--- config.mk ---
export PLATFORM = ihp-sg13g2
export DESIGN_NAME = vga_pattern_gen_flat
export DESIGN_NICKNAME = d
export VERILOG_FILES = /design/src/rtl/vga_pattern_gen_if.sv /design/src/rtl/vga_pattern_gen.sv /design/src/flat_wrapper.sv
export SDC_FILE = /design/constraint.sdc
export NUM_CORES = 1
export LEC_CHECK = 0
export BUFFER_PORTS_ARGS = -buffer_cell sg13g2_buf_2
export CAP_MARGIN = 20
export CORE_MARGIN = 17
export CORE_UTILIZATION = 45
export CTS_CLUSTER_SIZE = 4
export DETAILED_ROUTE_END_ITERATION = 6
export GPL_ROUTABILITY_DRIVEN = 0
export GPL_TIMING_DRIVEN = 0
export PLACE_DENSITY_LB_ADDON = 0.1
export SLEW_MARGIN = 15
export SYNTH_ARGS = -nofsm -noshare
export SYNTH_HDL_FRONTEND = slang
export SYNTH_SLANG_ARGS = --single-unit
--- constraint.sdc ---
create_clock -name CLOCK_50 -period 2.05 [get_ports CLOCK_50]
set_input_delay 0.1025 -clock CLOCK_50 [delete_from_list [all_inputs] [get_ports CLOCK_50]]
set_output_delay 0.1025 -clock CLOCK_50 [all_outputs]
set_load 0.02 [all_outputs]
--- src/rtl/vga_pattern_gen_if.sv ---
// Pattern-select inputs and VGA output bus of the pattern generator.
// The generator takes the slave side; whoever drives MODE/SOLID_RGB and watches the video takes the master side.
interface vga_pattern_gen_if #(
  parameter int COLOR_W = 10
);
  logic [1:0]           MODE;
  logic [3*COLOR_W-1:0] SOLID_RGB;
  logic [COLOR_W-1:0]   VGA_R;
  logic [COLOR_W-1:0]   VGA_G;
  logic [COLOR_W-1:0]   VGA_B;
  logic                 VGA_CLK;
  logic                 VGA_BLANK;
  logic                 VGA_HS;
  logic                 VGA_VS;
  logic                 FRAME_START;

  modport master (
    output MODE, SOLID_RGB,
    input  VGA_R, VGA_G, VGA_B, VGA_CLK, VGA_BLANK, VGA_HS, VGA_VS, FRAME_START
  );

  modport slave (
    input  MODE, SOLID_RGB,
    output VGA_R, VGA_G, VGA_B, VGA_CLK, VGA_BLANK, VGA_HS, VGA_VS, FRAME_START
  );
endinterface

--- src/rtl/vga_pattern_gen.sv ---
// VGA timing generator with four test patterns (quadrant, bars, grey ramp, solid) and registered outputs.
// Optional macro VGA_PATTERN_SCROLL_EN adds an 8-bit frame counter that scrolls modes 0-2 one pixel per frame.
module vga_pattern_gen #(
  parameter int H_ACTIVE = 640,
  parameter int H_FRONT  = 21,
  parameter int H_SYNC   = 95,
  parameter int H_BACK   = 60,
  parameter int V_ACTIVE = 480,
  parameter int V_FRONT  = 13,
  parameter int V_SYNC   = 2,
  parameter int V_BACK   = 30,
  parameter int COLOR_W  = 10,
  parameter int SYNC_POL = 0
) (
  input  logic             CLOCK_50,
  input  logic             RESET_N,
  vga_pattern_gen_if.slave vga
);

  localparam int H_TOTAL = H_ACTIVE + H_FRONT + H_SYNC + H_BACK;
  localparam int V_TOTAL = V_ACTIVE + V_FRONT + V_SYNC + V_BACK;
  localparam int HW      = $clog2(H_TOTAL);
  localparam int VW      = $clog2(V_TOTAL);
  localparam int BAR_W   = H_ACTIVE / 8;
  localparam int BW      = (BAR_W > 1) ? $clog2(BAR_W) : 1;

  localparam logic [HW-1:0] H_LAST   = HW'(H_TOTAL - 1);
  localparam logic [HW-1:0] H_ACT    = HW'(H_ACTIVE);
  localparam logic [HW-1:0] HS_FIRST = HW'(H_ACTIVE + H_FRONT);
  localparam logic [HW-1:0] HS_LAST  = HW'(H_ACTIVE + H_FRONT + H_SYNC - 1);
  localparam logic [VW-1:0] V_LAST   = VW'(V_TOTAL - 1);
  localparam logic [VW-1:0] V_ACT    = VW'(V_ACTIVE);
  localparam logic [VW-1:0] VS_FIRST = VW'(V_ACTIVE + V_FRONT);
  localparam logic [VW-1:0] VS_LAST  = VW'(V_ACTIVE + V_FRONT + V_SYNC - 1);
  localparam logic [BW-1:0] BAR_LAST = BW'(BAR_W - 1);
  localparam logic          SYNC_ON  = (SYNC_POL != 0);
  localparam logic          SYNC_OFF = ~SYNC_ON;
  localparam logic [COLOR_W-1:0] FULL = '1;

  logic [HW-1:0]        hCount_q, hCount_d;
  logic [VW-1:0]        vCount_q, vCount_d;
  logic [1:0]           mode_q, mode_d;
  logic [3*COLOR_W-1:0] solid_q, solid_d;
  logic [BW-1:0]        barCnt_q, barCnt_d, barStartCnt;
  logic [2:0]           barIdx_q, barIdx_d, barStartIdx;
  logic [COLOR_W-1:0]   red_q, red_d, green_q, green_d, blue_q, blue_d;
  logic                 blank_q, blank_d, hs_q, hs_d, vs_q, vs_d;
  logic                 frameStart_q, frameStart_d;
  logic                 hEnd, vEnd, frameOrigin, active, xBit6, yBit6;
  logic [HW-1:0]        xPos;

  always_comb begin
    hEnd        = (hCount_q == H_LAST);
    vEnd        = (vCount_q == V_LAST);
    frameOrigin = (hCount_q == '0) && (vCount_q == '0);
    hCount_d    = hEnd ? '0 : hCount_q + HW'(1);
    vCount_d    = vCount_q;
    if (hEnd) begin
      vCount_d = vEnd ? '0 : vCount_q + VW'(1);
    end
  end

`ifdef VGA_PATTERN_SCROLL_EN
  // The bar counter preload follows the scroll offset so bars need no divider even when shifted.
  logic [7:0]    frame_q, frame_d;
  logic [BW-1:0] lineCnt_q, lineCnt_d;
  logic [2:0]    lineIdx_q, lineIdx_d;

  always_comb begin
    frame_d   = frame_q;
    lineCnt_d = lineCnt_q;
    lineIdx_d = lineIdx_q;
    if (hEnd && vEnd) begin
      frame_d = frame_q + 8'd1;
      if (frame_q == 8'hFF) begin
        lineCnt_d = '0;
        lineIdx_d = '0;
      end else if (lineCnt_q == BAR_LAST) begin
        lineCnt_d = '0;
        lineIdx_d = lineIdx_q + 3'd1;
      end else begin
        lineCnt_d = lineCnt_q + BW'(1);
      end
    end
  end

  always_ff @(posedge CLOCK_50 or negedge RESET_N) begin
    if (!RESET_N) begin
      frame_q   <= '0;
      lineCnt_q <= '0;
      lineIdx_q <= '0;
    end else begin
      frame_q   <= frame_d;
      lineCnt_q <= lineCnt_d;
      lineIdx_q <= lineIdx_d;
    end
  end

  assign xPos        = hCount_q + HW'(frame_q);
  assign barStartCnt = lineCnt_d;
  assign barStartIdx = lineIdx_d;
`else
  assign xPos        = hCount_q;
  assign barStartCnt = '0;
  assign barStartIdx = '0;
`endif

  always_comb begin
    if (hEnd) begin
      barCnt_d = barStartCnt;
      barIdx_d = barStartIdx;
    end else if (barCnt_q == BAR_LAST) begin
      barCnt_d = '0;
      barIdx_d = barIdx_q + 3'd1;
    end else begin
      barCnt_d = barCnt_q + BW'(1);
      barIdx_d = barIdx_q;
    end
  end

  // The value taken at (0,0) already applies to pixel (0,0), so a whole frame shares one mode.
  always_comb begin
    mode_d  = frameOrigin ? vga.MODE : mode_q;
    solid_d = frameOrigin ? vga.SOLID_RGB : solid_q;
  end

  always_comb begin
    active  = (hCount_q < H_ACT) && (vCount_q < V_ACT);
    xBit6   = ((xPos & HW'(64)) != '0);
    yBit6   = ((vCount_q & VW'(64)) != '0);
    red_d   = '0;
    green_d = '0;
    blue_d  = '0;
    if (active) begin
      case (mode_d)
        2'd0: begin
          case ({xBit6, yBit6})
            2'b00:   blue_d  = COLOR_W'({6'(vCount_q), COLOR_W'(0)} >> 6);
            2'b01:   red_d   = FULL;
            2'b10:   green_d = FULL;
            default: begin
              red_d   = FULL;
              green_d = FULL;
              blue_d  = FULL;
            end
          endcase
        end
        2'd1: begin
          red_d   = {COLOR_W{barIdx_q[2]}};
          green_d = {COLOR_W{barIdx_q[1]}};
          blue_d  = {COLOR_W{barIdx_q[0]}};
        end
        2'd2: begin
          red_d   = COLOR_W'(xPos);
          green_d = COLOR_W'(xPos);
          blue_d  = COLOR_W'(xPos);
        end
        default: begin
          red_d   = solid_d[3*COLOR_W-1:2*COLOR_W];
          green_d = solid_d[2*COLOR_W-1:COLOR_W];
          blue_d  = solid_d[COLOR_W-1:0];
        end
      endcase
    end
    blank_d      = active;
    hs_d         = (hCount_q >= HS_FIRST && hCount_q <= HS_LAST) ? SYNC_ON : SYNC_OFF;
    vs_d         = (vCount_q >= VS_FIRST && vCount_q <= VS_LAST) ? SYNC_ON : SYNC_OFF;
    frameStart_d = frameOrigin;
  end

  always_ff @(posedge CLOCK_50 or negedge RESET_N) begin
    if (!RESET_N) begin
      hCount_q     <= '0;
      vCount_q     <= '0;
      mode_q       <= '0;
      solid_q      <= '0;
      barCnt_q     <= '0;
      barIdx_q     <= '0;
      red_q        <= '0;
      green_q      <= '0;
      blue_q       <= '0;
      blank_q      <= 1'b0;
      hs_q         <= SYNC_OFF;
      vs_q         <= SYNC_OFF;
      frameStart_q <= 1'b0;
    end else begin
      hCount_q     <= hCount_d;
      vCount_q     <= vCount_d;
      mode_q       <= mode_d;
      solid_q      <= solid_d;
      barCnt_q     <= barCnt_d;
      barIdx_q     <= barIdx_d;
      red_q        <= red_d;
      green_q      <= green_d;
      blue_q       <= blue_d;
      blank_q      <= blank_d;
      hs_q         <= hs_d;
      vs_q         <= vs_d;
      frameStart_q <= frameStart_d;
    end
  end

  assign vga.VGA_R       = red_q;
  assign vga.VGA_G       = green_q;
  assign vga.VGA_B       = blue_q;
  assign vga.VGA_BLANK   = blank_q;
  assign vga.VGA_HS      = hs_q;
  assign vga.VGA_VS      = vs_q;
  assign vga.FRAME_START = frameStart_q;
  assign vga.VGA_CLK     = CLOCK_50;

endmodule

--- src/flat_wrapper.sv ---
// flat-port wrapper written by rule: the top's interface ports become plain ports
module vga_pattern_gen_flat 
#(
  parameter int H_ACTIVE = 640,
  parameter int H_FRONT  = 21,
  parameter int H_SYNC   = 95,
  parameter int H_BACK   = 60,
  parameter int V_ACTIVE = 480,
  parameter int V_FRONT  = 13,
  parameter int V_SYNC   = 2,
  parameter int V_BACK   = 30,
  parameter int COLOR_W  = 10,
  parameter int SYNC_POL = 0
)
  (CLOCK_50, RESET_N, vga_MODE, vga_SOLID_RGB, vga_VGA_R, vga_VGA_G, vga_VGA_B, vga_VGA_CLK, vga_VGA_BLANK, vga_VGA_HS, vga_VGA_VS, vga_FRAME_START);
  vga_pattern_gen_if #(.COLOR_W(COLOR_W)) vga_i ();
  input  logic CLOCK_50;
  input  logic RESET_N;
  input wire logic [$bits(vga_i.MODE)-1:0] vga_MODE;
  input wire logic [$bits(vga_i.SOLID_RGB)-1:0] vga_SOLID_RGB;
  output wire logic [$bits(vga_i.VGA_R)-1:0] vga_VGA_R;
  output wire logic [$bits(vga_i.VGA_G)-1:0] vga_VGA_G;
  output wire logic [$bits(vga_i.VGA_B)-1:0] vga_VGA_B;
  output wire logic [$bits(vga_i.VGA_CLK)-1:0] vga_VGA_CLK;
  output wire logic [$bits(vga_i.VGA_BLANK)-1:0] vga_VGA_BLANK;
  output wire logic [$bits(vga_i.VGA_HS)-1:0] vga_VGA_HS;
  output wire logic [$bits(vga_i.VGA_VS)-1:0] vga_VGA_VS;
  output wire logic [$bits(vga_i.FRAME_START)-1:0] vga_FRAME_START;
  assign vga_i.MODE = vga_MODE;
  assign vga_i.SOLID_RGB = vga_SOLID_RGB;
  assign vga_VGA_R = vga_i.VGA_R;
  assign vga_VGA_G = vga_i.VGA_G;
  assign vga_VGA_B = vga_i.VGA_B;
  assign vga_VGA_CLK = vga_i.VGA_CLK;
  assign vga_VGA_BLANK = vga_i.VGA_BLANK;
  assign vga_VGA_HS = vga_i.VGA_HS;
  assign vga_VGA_VS = vga_i.VGA_VS;
  assign vga_FRAME_START = vga_i.FRAME_START;
  vga_pattern_gen #(.H_ACTIVE(H_ACTIVE), .H_FRONT(H_FRONT), .H_SYNC(H_SYNC), .H_BACK(H_BACK), .V_ACTIVE(V_ACTIVE), .V_FRONT(V_FRONT), .V_SYNC(V_SYNC), .V_BACK(V_BACK), .COLOR_W(COLOR_W), .SYNC_POL(SYNC_POL)) u_core (.CLOCK_50(CLOCK_50), .RESET_N(RESET_N), .vga(vga_i));
endmodule
--- ihp-sg13g2_excerpts/config.mk ---
# Excerpt of ihp-sg13g2/config.mk
# A value set with ?= is a default, which the design's own settings replace.
export DONT_USE_CELLS += \
sg13g2_lgcp_1 \
sg13g2_sighold \
sg13g2_slgcp_1 \
sg13g2_dfrbp_2
export MIN_ROUTING_LAYER    ?= Metal2
export MAX_ROUTING_LAYER    ?= Metal5
--- ihp-sg13g2_excerpts/tech.lef ---
# Excerpt of ihp-sg13g2/lef/sg13g2_tech.lef
LAYER Metal1
  TYPE ROUTING ;
  DIRECTION HORIZONTAL ;
  PITCH 0.42 ;
  WIDTH 0.16 ;
END Metal1
LAYER Metal2
  TYPE ROUTING ;
  DIRECTION VERTICAL ;
  PITCH 0.48 ;
  WIDTH 0.20 ;
END Metal2
LAYER Metal3
  TYPE ROUTING ;
  DIRECTION HORIZONTAL ;
  PITCH 0.42 ;
  WIDTH 0.20 ;
END Metal3
LAYER Metal4
  TYPE ROUTING ;
  DIRECTION VERTICAL ;
  PITCH 0.48 ;
  WIDTH 0.20 ;
END Metal4
LAYER Metal5
  TYPE ROUTING ;
  DIRECTION HORIZONTAL ;
  PITCH 0.42 ;
  WIDTH 0.20 ;
END Metal5
# Excerpt of ihp-sg13g2/lef/sg13g2_stdcell.lef
SITE CoreSite
  CLASS CORE ;
  SIZE 0.48 BY 3.78 ;
END CoreSite
--- ihp-sg13g2_excerpts/setRC.tcl ---
# Excerpt of ihp-sg13g2/setRC.tcl
# kohm/um and pF/um, for estimates until the routed wires are extracted.
set_layer_rc -layer Metal2 -resistance 2.53519E-03 -capacitance 1.69121E-04
set_layer_rc -layer Metal3 -resistance 1.54329E-03 -capacitance 1.82832E-04
set_layer_rc -layer Metal4 -resistance 6.31424E-04 -capacitance 1.66454E-04
set_layer_rc -layer Metal5 -resistance 6.84051E-04 -capacitance 8.57431E-05
set_wire_rc -signal -resistance 2.07259E-03 -capacitance 1.73072E-04
set_wire_rc -clock -resistance 2.48603E-03 -capacitance 1.44812E-04
--- ihp-sg13g2_excerpts/cells.lib ---
/* An excerpt, not the whole library; the values are those that the flow read. Cells: for some kinds
   of gate, the type with the most total area after synthesis of run 1. The tables are samples, cut
   to their first index points. Other cells, attributes and tables are omitted. */
/* ihp-sg13g2/lib/sg13g2_stdcell_typ_1p20V_25C.lib */
library (sg13g2_stdcell_typ_1p20V_25C) {
  delay_model : table_lookup;
  capacitive_load_unit (1,pf);
  leakage_power_unit : "1pW";
  time_unit : "1ns";
  voltage_unit : "1V";
  nom_temperature : 25;
  nom_voltage : 1.2;
  operating_conditions (sg13g2_stdcell_typ_1p20V_25C) {
    process : 1;
    temperature : 25;
    voltage : 1.2;
  }
  power_lut_template (POWER_7x7ds1) {
    variable_1 : input_transition_time;
    variable_2 : total_output_net_capacitance;
  }
  power_lut_template (passive_POWER_7x1ds1) {
    variable_1 : input_transition_time;
  }
  cell (sg13g2_a221oi_1) {
    area : 14.5152;
    cell_leakage_power : 157.856;
    pin (Y) {
      direction : "output";
      function : "!((A1*A2)+(B1*B2)+C1)";
    }
    pin (A1) {
      direction : "input";
      capacitance : 0.00296655;
    }
    pin (A2) {
      direction : "input";
      capacitance : 0.00300247;
    }
    pin (B1) {
      direction : "input";
      capacitance : 0.00292453;
    }
    pin (B2) {
      direction : "input";
      capacitance : 0.00302059;
    }
    pin (C1) {
      direction : "input";
      capacitance : 0.0028559;
    }
  }
  cell (sg13g2_dfrbpq_1) {
    area : 48.9888;
    cell_leakage_power : 510.516;
    pin (Q) {
      direction : "output";
      function : "IQ";
    }
    pin (CLK) {
      direction : "input";
      capacitance : 0.00276968;
      internal_power () {
        rise_power (passive_POWER_7x1ds1) {
          index_1 ("0.0186, 0.0966, 0.174");
          values ( \
            "0.0110468, 0.0106605, 0.0106869" \
          );
        }
      }
    }
    pin (D) {
      direction : "input";
      capacitance : 0.00141962;
    }
    pin (RESET_B) {
      direction : "input";
      capacitance : 0.00508666;
    }
    ff (IQ,IQN) {
      clear : "RESET_B'";
      clocked_on : "CLK";
      next_state : "D";
    }
  }
  cell (sg13g2_mux2_1) {
    area : 18.144;
    cell_leakage_power : 246.339;
    pin (X) {
      direction : "output";
      function : "(!S*A0)+(S*A1)";
      internal_power () {
        related_pin : "S";
        rise_power (POWER_7x7ds1) {
          index_1 ("0.0186, 0.0966, 0.174");
          index_2 ("0.001, 0.0234, 0.039");
          values ( \
            "0.00907677, 0.00945737, 0.00948487", \
            "0.00898543, 0.00934673, 0.00940513", \
            "0.00895423, 0.00924473, 0.00930633" \
          );
        }
      }
    }
    pin (A0) {
      direction : "input";
      capacitance : 0.00278055;
    }
    pin (A1) {
      direction : "input";
      capacitance : 0.00288461;
    }
    pin (S) {
      direction : "input";
      capacitance : 0.00505031;
    }
  }
}
* Word level (Yosys, flattened, before mapping)
Index checks and enable logic that the tools add are counted.
** Cells by class
- Multiply operators :: 0
- Magnitude comparators :: 6
- Equal/unequal tests :: 7
- Reductions and logical operators :: 12
- Bitwise logic cells :: 0
- Muxes and demuxes :: 19
- Shift-type cells :: 0
- Add/sub/neg operators :: 4
- Divide/modulo/power cells :: 0
** Operators with widths (count)
- 10-bit one-hot mux with 3 select lines :: 3
- 10-bit two-way mux :: 7
- 30-bit two-way mux :: 1
- 10-bit by 1-bit adder with 10-bit output, second input constant :: 2
- 10-bit equality test, second input constant :: 2
- 10-bit zero test :: 2
- 10-bit one-hot mux with 2 select lines :: 1
- 7-bit two-way mux :: 2
- 10-bit greater-or-equal comparator, second input constant :: 1
- 10-bit by 9-bit greater-or-equal comparator with 1-bit output, second input constant :: 1
- 10-bit less-or-equal comparator, second input constant :: 1
- 10-bit by 9-bit less-or-equal comparator with 1-bit output, second input constant :: 1
- 10-bit < comparator, second input constant :: 1
- 10-bit by 9-bit < comparator with 1-bit output, second input constant :: 1
- 7-bit by 1-bit adder with 7-bit output, second input constant :: 1
- 7-bit equality test, second input constant :: 1
- 3-bit two-way mux :: 2
- 2-bit OR reduction :: 3
- 2-bit by 1-bit equality test with 1-bit output, second input constant :: 2
- 2-bit equality test, second input constant :: 2
- 1-bit logical AND :: 4
- 2-bit zero test :: 2
- 3-bit by 1-bit adder with 3-bit output, second input constant :: 1
- 1-bit two-way mux :: 2
- 2 further kinds :: 2
** Storage, ports and cells
- Logic and storage cells :: 61
- Input bits :: 34
- Memory bits (writable) :: 0
- Register bits :: 96
- ROM bits :: 0
- Latch bits :: 0
- Memories :: 0

* Longest topological paths before layout
Gate-level depths: netlist of run 1.
- Word-level depth :: 6
- Depth in mapped cells :: 12
- Gate-level depth less buffers :: 7

* Cells and area after synthesis of run 1, for the excerpt's cell types
** Cells by type
- dfrbpq_1 :: count 96, area 4702.9 µm²
- mux2_1 :: count 40, area 725.8 µm²
- a221oi_1 :: count 19, area 275.8 µm²
- types not in the excerpt (31) :: count 312, area 3300.4 µm²
- all cells :: count 467, area 9004.9 µm²

==> flow_metrics.env, run 1 <==
export IMPL_drt_pass1_iter_count=4
export IMPL_synth_top_area_share_pct=52.2
export IMPL_yosysTopAreaCell="dfrbpq_1"
export IMPL_fill_cells=967
export IMPL_slew_violations=0
export IMPL_tns_ps=0
export IMPL_vias=4005
export IMPL_synthFlopType="dfrbpq_1"
export IMPL_placed_cell_area_sq_um=9970
export IMPL_synth_nets=501
export IMPL_cts_tree="built"
export IMPL_wl_metal3_um=8180
export IMPL_status="finished with violations"
export IMPL_yosysSeqAreaShare_pct=52.2
export IMPL_hold_viol_final=0
export IMPL_num_rows=36
export IMPL_taps=0
export IMPL_required_ps=2280
export IMPL_synthTopCellsByCount="96 x dfrbpq_1, 40 x mux2_1, 30 x and2_1, 30 x nand3_1, 26 x o21ai_1"
export IMPL_final_area_sq_um=11500
export IMPL_rsz0062_at_grt="no"
export IMPL_worstSetupEndpointType="register"
export IMPL_synth_cells=467
export IMPL_layout_drive_gt1_share_pct=22.1
export IMPL_yosysWarnings=1
export IMPL_worst_r2r_startpoint="u_core.hCount_q[9]$_DFF_PN0_"
export IMPL_synth_cell_types=34
export IMPL_viasPerCell=6.27
export IMPL_drv_fanout=1
export IMPL_diodes=0
export IMPL_grt_overflow_total=0
export IMPL_grt_usage_pct=8.18
export IMPL_wl_metal2_um=9480
export IMPL_grt_max_degree=17
export IMPL_antenna_found_initial=0
export IMPL_first_iter_violations=170
export IMPL_die_width_um=175
export IMPL_wl_per_cell_um=28.4
export IMPL_max_cap_viol_count=0
export IMPL_ff2ff_setup_slack_ps=110
export IMPL_clk_pin_slew_ps=30
export IMPL_vdd_drop_max_mv=5.04
export IMPL_clk_latency_ps=360
export IMPL_avgSynthCellArea_sq_um=19.3
export IMPL_ant_nets=0
export IMPL_fp_dieArea_sq_um=30800
export IMPL_wl_metal4_um=464
export IMPL_report_final_setup_viol=0
export IMPL_wl_um=18100
export IMPL_power_density_nw_per_um2=408
export IMPL_maxSlewHeadroom_pct=90.0
export IMPL_synth_area_leaders="dfrbpq_1 52%, mux2_1 8.1%, a221oi_1 3.1%, and2_1 3.0%, nand3_1 3.0%"
export IMPL_io_buffers=67
export IMPL_reg2regPathDepth=16
export IMPL_cp_start_kind="register"
export IMPL_post_dp_hpwl_um=13700
export IMPL_max_freq_mhz=515
export IMPL_finalCriticalPeriod_ps=1940
export IMPL_synth_seq_cells=96
export IMPL_synth_most_common_cell="dfrbpq_1"
export IMPL_syn_to_final_growth_pct=27.3
export IMPL_die_h_um=175
export IMPL_drc_errors=0
export IMPL_worst_setup_path_type="register to register"
export IMPL_fin_skew_ps=15.1
export IMPL_syn_area_sq_um=9000
export IMPL_worst_pin_slew_ps=252
export IMPL_regArea_sq_um=4700
export IMPL_grt_first_pass_wirelength_um=28700
export IMPL_grt_pass1_vias=4185
export IMPL_core_sq_um=19200
export IMPL_cp_arrival_ps=2180
export IMPL_setup_slack_ps=107
export IMPL_multi_input_area_sq_um=3610
export IMPL_min_path_type="input port to async pin"
export IMPL_final_nets=675
export IMPL_pin_count=69
export IMPL_period_share_pct=94.8
export IMPL_power_leakage_uw=0.578
export IMPL_violations="fanout limit"
export IMPL_utilization_pct=59.7
export IMPL_r2r_end="u_core.solid_q[15]$_DFF_PN0_"
export IMPL_crit_fanout=8
export IMPL_place_ws_ps=-666
export IMPL_initial_core_util_pct=46.9
-- routing by layer --
layer / share of wire, % / GRT usage, % / up-vias
Metal3: 45 / 13.3 / 89
Metal2: 52 / 20.1 / 1856
Metal5: 0 / 0 / -
Metal4: 2.6 / 0 / 0
Metal1: - / - / 2060
-- cell families (layout without fill, tap and decap cells) --
group	Yosys count	in the layout	share of synthesized area, %
AO/OA/AOI/OAI	74	74	9.01
XOR/XNOR	23	23	3.71
multiplexers	44	44	9.75
flip-flops	96	96	52.2
buffers and inverters	67	239	7.80
AND/OR/NAND/NOR	163	163	17.5
-- power by group --
part	total [uW]	switching [uW]	internal, uW
logic	241	112	129
clock network	1870	580	1290
registers	2570	12.4	2550
-- how the worst max path moves through the flow --
stage                                    from                       endpoint  slack [ps]  depth (start not counted)
2_1_floorplan  u_core.vCount_q[2]$_DFFE_PN0P_  u_core.vga.VGA_G[4]$_DFF_PN0_         600                         11
5_1_grt          u_core.hCount_q[0]$_DFF_PN0_   u_core.solid_q[18]$_DFF_PN0_           6                         16
3_3_place_gp     u_core.hCount_q[1]$_DFF_PN0_  u_core.vga.VGA_G[0]$_DFF_PN0_         440                         10
3_5_place_dp     u_core.hCount_q[1]$_DFF_PN0_   u_core.solid_q[26]$_DFF_PN0_        -670                         16
4_1_cts          u_core.hCount_q[9]$_DFF_PN0_   u_core.solid_q[15]$_DFF_PN0_         0.4                         16
6_report         u_core.hCount_q[9]$_DFF_PN0_   u_core.solid_q[15]$_DFF_PN0_         110                         16
-- state kept, by name (all words and copies together) (netlist names), 2 cells and up --
name,count
u_core.barCnt_q,7
u_core.barIdx_q,3
u_core.hCount_q,10
u_core.mode_q,2
u_core.solid_q,30
u_core.vCount_q,10
u_core.vga.VGA_B,10
u_core.vga.VGA_G,10
u_core.vga.VGA_R,10
-- worst max-delay path, stage by stage, from the launching register on --
cell and delay [ps]:
dfrbpq_1 170, buf_4 80, buf_8 90, nor4_2 150, and4_1 210, buf_8 90, nand2_2 60, buf_8 80
buf_4 100, inv_2 50, buf_8 80, buf_8 80, buf_4 100, buf_4 120, buf_4 110, buf_8 90
mux2_1 160
-- cell type report --
class	count	share of cell area, %
clock buffer	21	7.23
inverter	15	0.728
timing repair buffer	151	14.1
sequential	96	41.0
multi-input combinational	304	31.5
buffer	52	5.40
-- cells in the final DEF (no fill, tap or decap), drive strengths merged, types with 22 or more instances in the layout --
cell type	Yosys	final
mux2	40	40
dfrbpq	96	96
nor2	22	22
buf	52	194
and3	22	22
o21ai	26	26
dlygate4sd3	0	30
nand2	24	24
nand3	30	30
and2	30	30
-- through the flow --
stage	std cells	hold WS, ps	total power [uW]
after detailed placement	583	235	2820
after CTS	638	117	4700
after floorplan	467	200	2710
after global routing	639	86.4	4810
final	639	89.4	4680
after global placement	534	235	2810
-- timing repair --
action                                  in CTS  in global routing
endpoints found under the setup margin      53                 34
cloned                                       0                  0
resized for setup                           19                 13
hold buffers                                30                  0
setup buffers                                5                  2
hold endpoints to repair                    30                  0
pin swaps                                    5                  7
(Power assumes the default switching activity.)
==> run 2: changes to the inputs <==
- CTS_BUF_LIST: default -> sg13g2_buf_2 sg13g2_buf_4 sg13g2_buf_8
==> flow_metrics.env, run 2 (synthesized netlist as in run 1, its figures left out) <==
export IMPL_reg2regPathDepth=15
export IMPL_violations="fanout limit"
export IMPL_core_sq_um=19200
export IMPL_largest_reg_flops=30
export IMPL_layout_drive_gt1_share_pct=21.8
export IMPL_critPathMaxStageDelay_ps=200
export IMPL_min_path_type="input port to register"
export IMPL_status="finished with violations"
export IMPL_crit_start="u_core.hCount_q[9]$_DFF_PN0_"
export IMPL_finalCriticalPeriod_ps=1980
export IMPL_regMostFlops="u_core.solid_q"
export IMPL_path_cells="buf_4 > buf_4 > nor4_2 > buf_1 > buf_1 > buf_1 > buf_1 > nand4_1 > o21ai_1 > buf_2 > a21oi_1 > o21ai_1 > buf_4 > buf_4 > a21oi_1"
export IMPL_worstSetupEndpointType="register"
export IMPL_fp_dieArea_sq_um=30800
export IMPL_ff2ff_setup_slack_ps=70
export IMPL_wl_metal3_um=8200
export IMPL_die_width_um=175
export IMPL_wl_um=18100
export IMPL_r2r_end="u_core.vga.VGA_G[8]$_DFF_PN0_"
export IMPL_max_freq_mhz=506
export IMPL_cts_tree="built"
export IMPL_ant_nets=0
export IMPL_num_rows=36
export IMPL_fin_skew_ps=16.5
export IMPL_power_leakage_uw=0.593
export IMPL_slew_violations=0
export IMPL_drc_errors=0
export IMPL_worst_r2r_startpoint="u_core.hCount_q[9]$_DFF_PN0_"
export IMPL_first_iter_violations=190
export IMPL_clk_latency_ps=300
export IMPL_worst_setup_path_type="register to register"
export IMPL_initial_core_util_pct=46.9
export IMPL_post_dp_hpwl_um=13700
export IMPL_clk_pin_slew_ps=30
export IMPL_report_final_setup_viol=0
export IMPL_max_cap_viol_count=0
export IMPL_grt_first_pass_wirelength_um=28400
export IMPL_drt_pass1_iter_count=4
export IMPL_worst_pin_slew_ps=268
export IMPL_layout_commonest_cell="dfrbpq_1"
export IMPL_syn_to_final_growth_pct=21.8
export IMPL_utilization_pct=57.1
export IMPL_antenna_found_initial=0
export IMPL_die_h_um=175
export IMPL_grt_overflow_total=0
export IMPL_tns_ps=0
export IMPL_grt_pass1_vias=4105
export IMPL_pin_count=69
export IMPL_period_share_pct=96.4
export IMPL_vias=3949
export IMPL_final_cell_mix="96 x dfrbpq_1, 83 x buf_2, 65 x buf_1"
export IMPL_cp_arrival_ps=2140
export IMPL_taps=0
export IMPL_crit_slowest_cell="o21ai_1"
export IMPL_drv_fanout=1
export IMPL_hold_viol_final=0
export IMPL_min_delay_start="vga_SOLID_RGB[7]"
export IMPL_fin_hold_ws_ps=16.2
export IMPL_wl_per_cell_um=28.5
export IMPL_grt_usage_pct=8.14
export IMPL_maxSlewHeadroom_pct=89.3
export IMPL_grt_max_degree=17
export IMPL_required_ps=2220
export IMPL_wl_metal4_um=557
export IMPL_io_buffers=67
export IMPL_cp_start_kind="register"
export IMPL_viasPerCell=6.24
export IMPL_wl_metal2_um=9290
export IMPL_final_nets=669
export IMPL_rsz0062_at_grt="no"
export IMPL_diodes=0
export IMPL_crit_path_end="u_core.vga.VGA_G[8]$_DFF_PN0_"
export IMPL_crit_fanout=8
export IMPL_power_density_nw_per_um2=365
export IMPL_vdd_drop_max_mv=3.77
run 2: cell types whose count changed in the layout (fill, tap and decap cells not counted):
cell,previous run,this run
buf_16,17,1
buf_8,16,30
dlygate4sd3_1,30,23
a21oi_1,17,19
a21oi_2,2,0
buf_1,63,65
buf_4,15,16
run 2: stage by stage:
stage | cells | total power, uW | setup WS [ps] | area [sq um]
2_1_floorplan | 467 | 2710 | 603 | 9000
3_3_place_gp | 534 | 2810 | 437 | 9610
3_5_place_dp | 583 | 2820 | -666 | 9970
4_1_cts | 611 | 4010 | 14.5 | 10600
5_1_grt | 633 | 4130 | 0.173 | 11000
6_report | 633 | 4000 | 74.4 | 11000
run 2: final cells by class:
class / instances / area (sq um)
Buffer: 52 / 619
Clock buffer: 21 / 481
Fill cell: 1011 / 8230
Inverter: 15 / 83.5
Multi-Input combinational cell: 304 / 3600
Sequential cell: 96 / 4700
Timing Repair Buffer: 145 / 1490
run 2: worst min-delay path by stage:
| stage | end | slack [ps] | depth (start not counted) |
|---|---|---|---|
| floorplan | u_core.barCnt_q[0]$_DFF_PN0_ | 200 | 0 |
| global placement | vga_VGA_CLK | 240 | 2 |
| detailed placement | vga_VGA_CLK | 240 | 2 |
| CTS | u_core.solid_q[21]$_DFF_PN0_ | 0.4 | 2 |
| global route | u_core.solid_q[8]$_DFF_PN0_ | 2 | 2 |
| finish | u_core.solid_q[7]$_DFF_PN0_ | 20 | 2 |
run 2: critical path, delay by kind of cell (launching register included):
family	cells	cell delay (ps)
AND/OR/NAND/NOR	2	280
flip-flops	1	170
buffers and inverters	9	910
AO/OA/AOI/OAI	4	490
run 2: per-layer routing:
layer   vias to the layer above  GRT usage [%]  share of wire (%)
Metal5                        -              0                  0
Metal4                        0          0.146                3.1
Metal3                       90           13.3                 45
Metal2                     1816           19.9                 51
Metal1                     2043              -                  -
run 2: where the power goes:
group	internal, uW	switching [uW]
Combinational	122	110
Sequential	2550	12.3
Clock	725	479
run 2: what timing repair did:
action                                  4_1_cts  5_1_grt
cloned                                        0        0
endpoints found under the hold margin         3       20
hold buffers                                  3       20
pin swaps                                     4        3
gates resized for setup                      19        7
setup buffers                                 5        2
endpoints found under the setup margin       53       35
==> run 3: changes to the inputs <==
- CORE_UTILIZATION: 45 -> 30
==> flow_metrics.env, run 3 (synthesized netlist as in run 1, its figures left out) <==
export IMPL_initial_core_util_pct=30.6
export IMPL_wl_metal3_um=9580
export IMPL_worst_setup_path_type="register to register"
export IMPL_clk_latency_ps=300
export IMPL_crit_fanout=8
export IMPL_final_nets=664
export IMPL_multi_input_area_sq_um=3600
export IMPL_p_total_uw=4030
export IMPL_grt_overflow_total=0
export IMPL_hold_depth=2
export IMPL_required_ps=2220
export IMPL_ant_nets=0
export IMPL_crit_slowest_cell="o21ai_1"
export IMPL_layout_commonest_cell="dfrbpq_1"
export IMPL_wl_metal2_um=10400
export IMPL_pin_count=69
export IMPL_cp_buffers_inverters=6
export IMPL_drt_pass1_iter_count=4
export IMPL_wl_per_cell_um=32.1
export IMPL_largest_reg_flops=30
export IMPL_taps=0
export IMPL_fp_dieArea_sq_um=43000
export IMPL_period_share_pct=94.8
export IMPL_num_rows=45
export IMPL_vias=3955
export IMPL_antenna_found_initial=0
export IMPL_finalCriticalPeriod_ps=1940
export IMPL_path_delay_family="buffers and inverters"
export IMPL_first_iter_violations=212
export IMPL_fin_skew_ps=4.77
export IMPL_maxSlewHeadroom_pct=88.8
export IMPL_r2r_end="u_core.vga.VGA_G[8]$_DFF_PN0_"
export IMPL_syn_to_final_growth_pct=21.4
export IMPL_post_dp_hpwl_um=15500
export IMPL_die_h_um=207
export IMPL_cp_start_kind="register"
export IMPL_die_width_um=207
export IMPL_power_density_nw_per_um2=368
export IMPL_clk_pin_slew_ps=30
export IMPL_max_cap_viol_count=0
export IMPL_min_path_type="input port to register"
export IMPL_min_delay_start="vga_SOLID_RGB[1]"
export IMPL_worstSetupEndpointType="register"
export IMPL_fill_cells=1881
export IMPL_cts_tree="built"
export IMPL_io_buffers=67
export IMPL_highest_layer="Metal5"
export IMPL_reg2regPathDepth=12
export IMPL_max_freq_mhz=515
export IMPL_slew_violations=0
export IMPL_drc_errors=0
export IMPL_diodes=0
export IMPL_vdd_drop_max_mv=5.10
export IMPL_power_leakage_uw=1.22
export IMPL_worst_r2r_startpoint="u_core.hCount_q[7]$_DFF_PN0_"
export IMPL_place_ws_ps=-753
export IMPL_regArea_sq_um=4700
export IMPL_rsz0062_at_grt="no"
export IMPL_grt_first_pass_wirelength_um=30700
export IMPL_final_cell_mix="96 x dfrbpq_1, 86 x buf_2, 60 x buf_1"
export IMPL_regMostFlops="u_core.solid_q"
export IMPL_core_sq_um=29400
export IMPL_violations="fanout limit"
export IMPL_ff2ff_setup_slack_ps=110
export IMPL_cp_arrival_ps=2110
export IMPL_grt_usage_pct=6.47
export IMPL_wl_um=20200
export IMPL_status="finished with violations"
export IMPL_worst_pin_slew_ps=281
export IMPL_critPathMaxStageDelay_ps=200
export IMPL_grt_max_degree=17
export IMPL_layout_drive_gt1_share_pct=22.0
export IMPL_grt_pass1_vias=4284
export IMPL_setup_slack_ps=107
export IMPL_report_final_setup_viol=0
export IMPL_worstHoldEndpoint="u_core.solid_q[1]$_DFF_PN0_"
export IMPL_drv_fanout=1
export IMPL_wl_metal4_um=169
export IMPL_hold_viol_final=0
export IMPL_viasPerCell=6.30
export IMPL_path_cells="buf_8 > buf_2 > nor3_2 > buf_1 > nand4_1 > o21ai_1 > buf_2 > a21oi_1 > o21ai_1 > buf_4 > buf_1 > a21oi_1"
-- run 3: cell type report --
type,instances,share of cell area [%]
Multi-Input combinational cell,304,32.9
Timing Repair Buffer,140,13.2
Sequential cell,96,43.0
Inverter,15,0.764
Clock buffer,21,4.40
Buffer,52,5.66
-- run 3: stage by stage --
step	TNS, ps	hold slack (ps)	cells	instance area, sq um	util (%)
after floorplan	0	200	467	9000	-
after global placement	0	235	534	9610	32.7
after detailed placement	-23000	235	582	9960	33.9
after CTS	0	3.44	625	10900	37.0
after global routing	0	5.56	628	10900	37.2
final	0	18.9	628	10900	37.2
-- run 3: what timing repair did --
action                                 4_1_cts  5_1_grt
pin swaps                                    3        6
setup buffers                                2        1
setup endpoints to repair                   53       35
hold buffers                                21        2
gates resized for setup                     20        4
endpoints found under the hold margin       21        2
-- run 3: worst max path at each step --
stage	start	endpoint	cells past startpoint
2_1_floorplan	u_core.vCount_q[2]$_DFFE_PN0P_	u_core.vga.VGA_G[4]$_DFF_PN0_	11
3_3_place_gp	u_core.hCount_q[1]$_DFF_PN0_	u_core.vga.VGA_G[8]$_DFF_PN0_	10
3_5_place_dp	u_core.hCount_q[1]$_DFF_PN0_	u_core.solid_q[12]$_DFF_PN0_	16
4_1_cts	u_core.hCount_q[0]$_DFF_PN0_	u_core.solid_q[12]$_DFF_PN0_	16
5_1_grt	u_core.hCount_q[7]$_DFF_PN0_	u_core.vga.VGA_G[4]$_DFF_PN0_	12
6_report	u_core.hCount_q[7]$_DFF_PN0_	u_core.vga.VGA_G[8]$_DFF_PN0_	12
-- run 3: power breakdown --
part           switching [uW]  total [uW]  internal [uW]
Sequential               12.5        2560           2550
Clock                     500        1230            726
Combinational             114         236            121
-- run 3: per-layer routing --
metal   up-vias  track usage (%)
Metal1     2041                -
Metal2     1867             15.1
Metal3       45             11.1
Metal4        2                0
Metal5        -                0
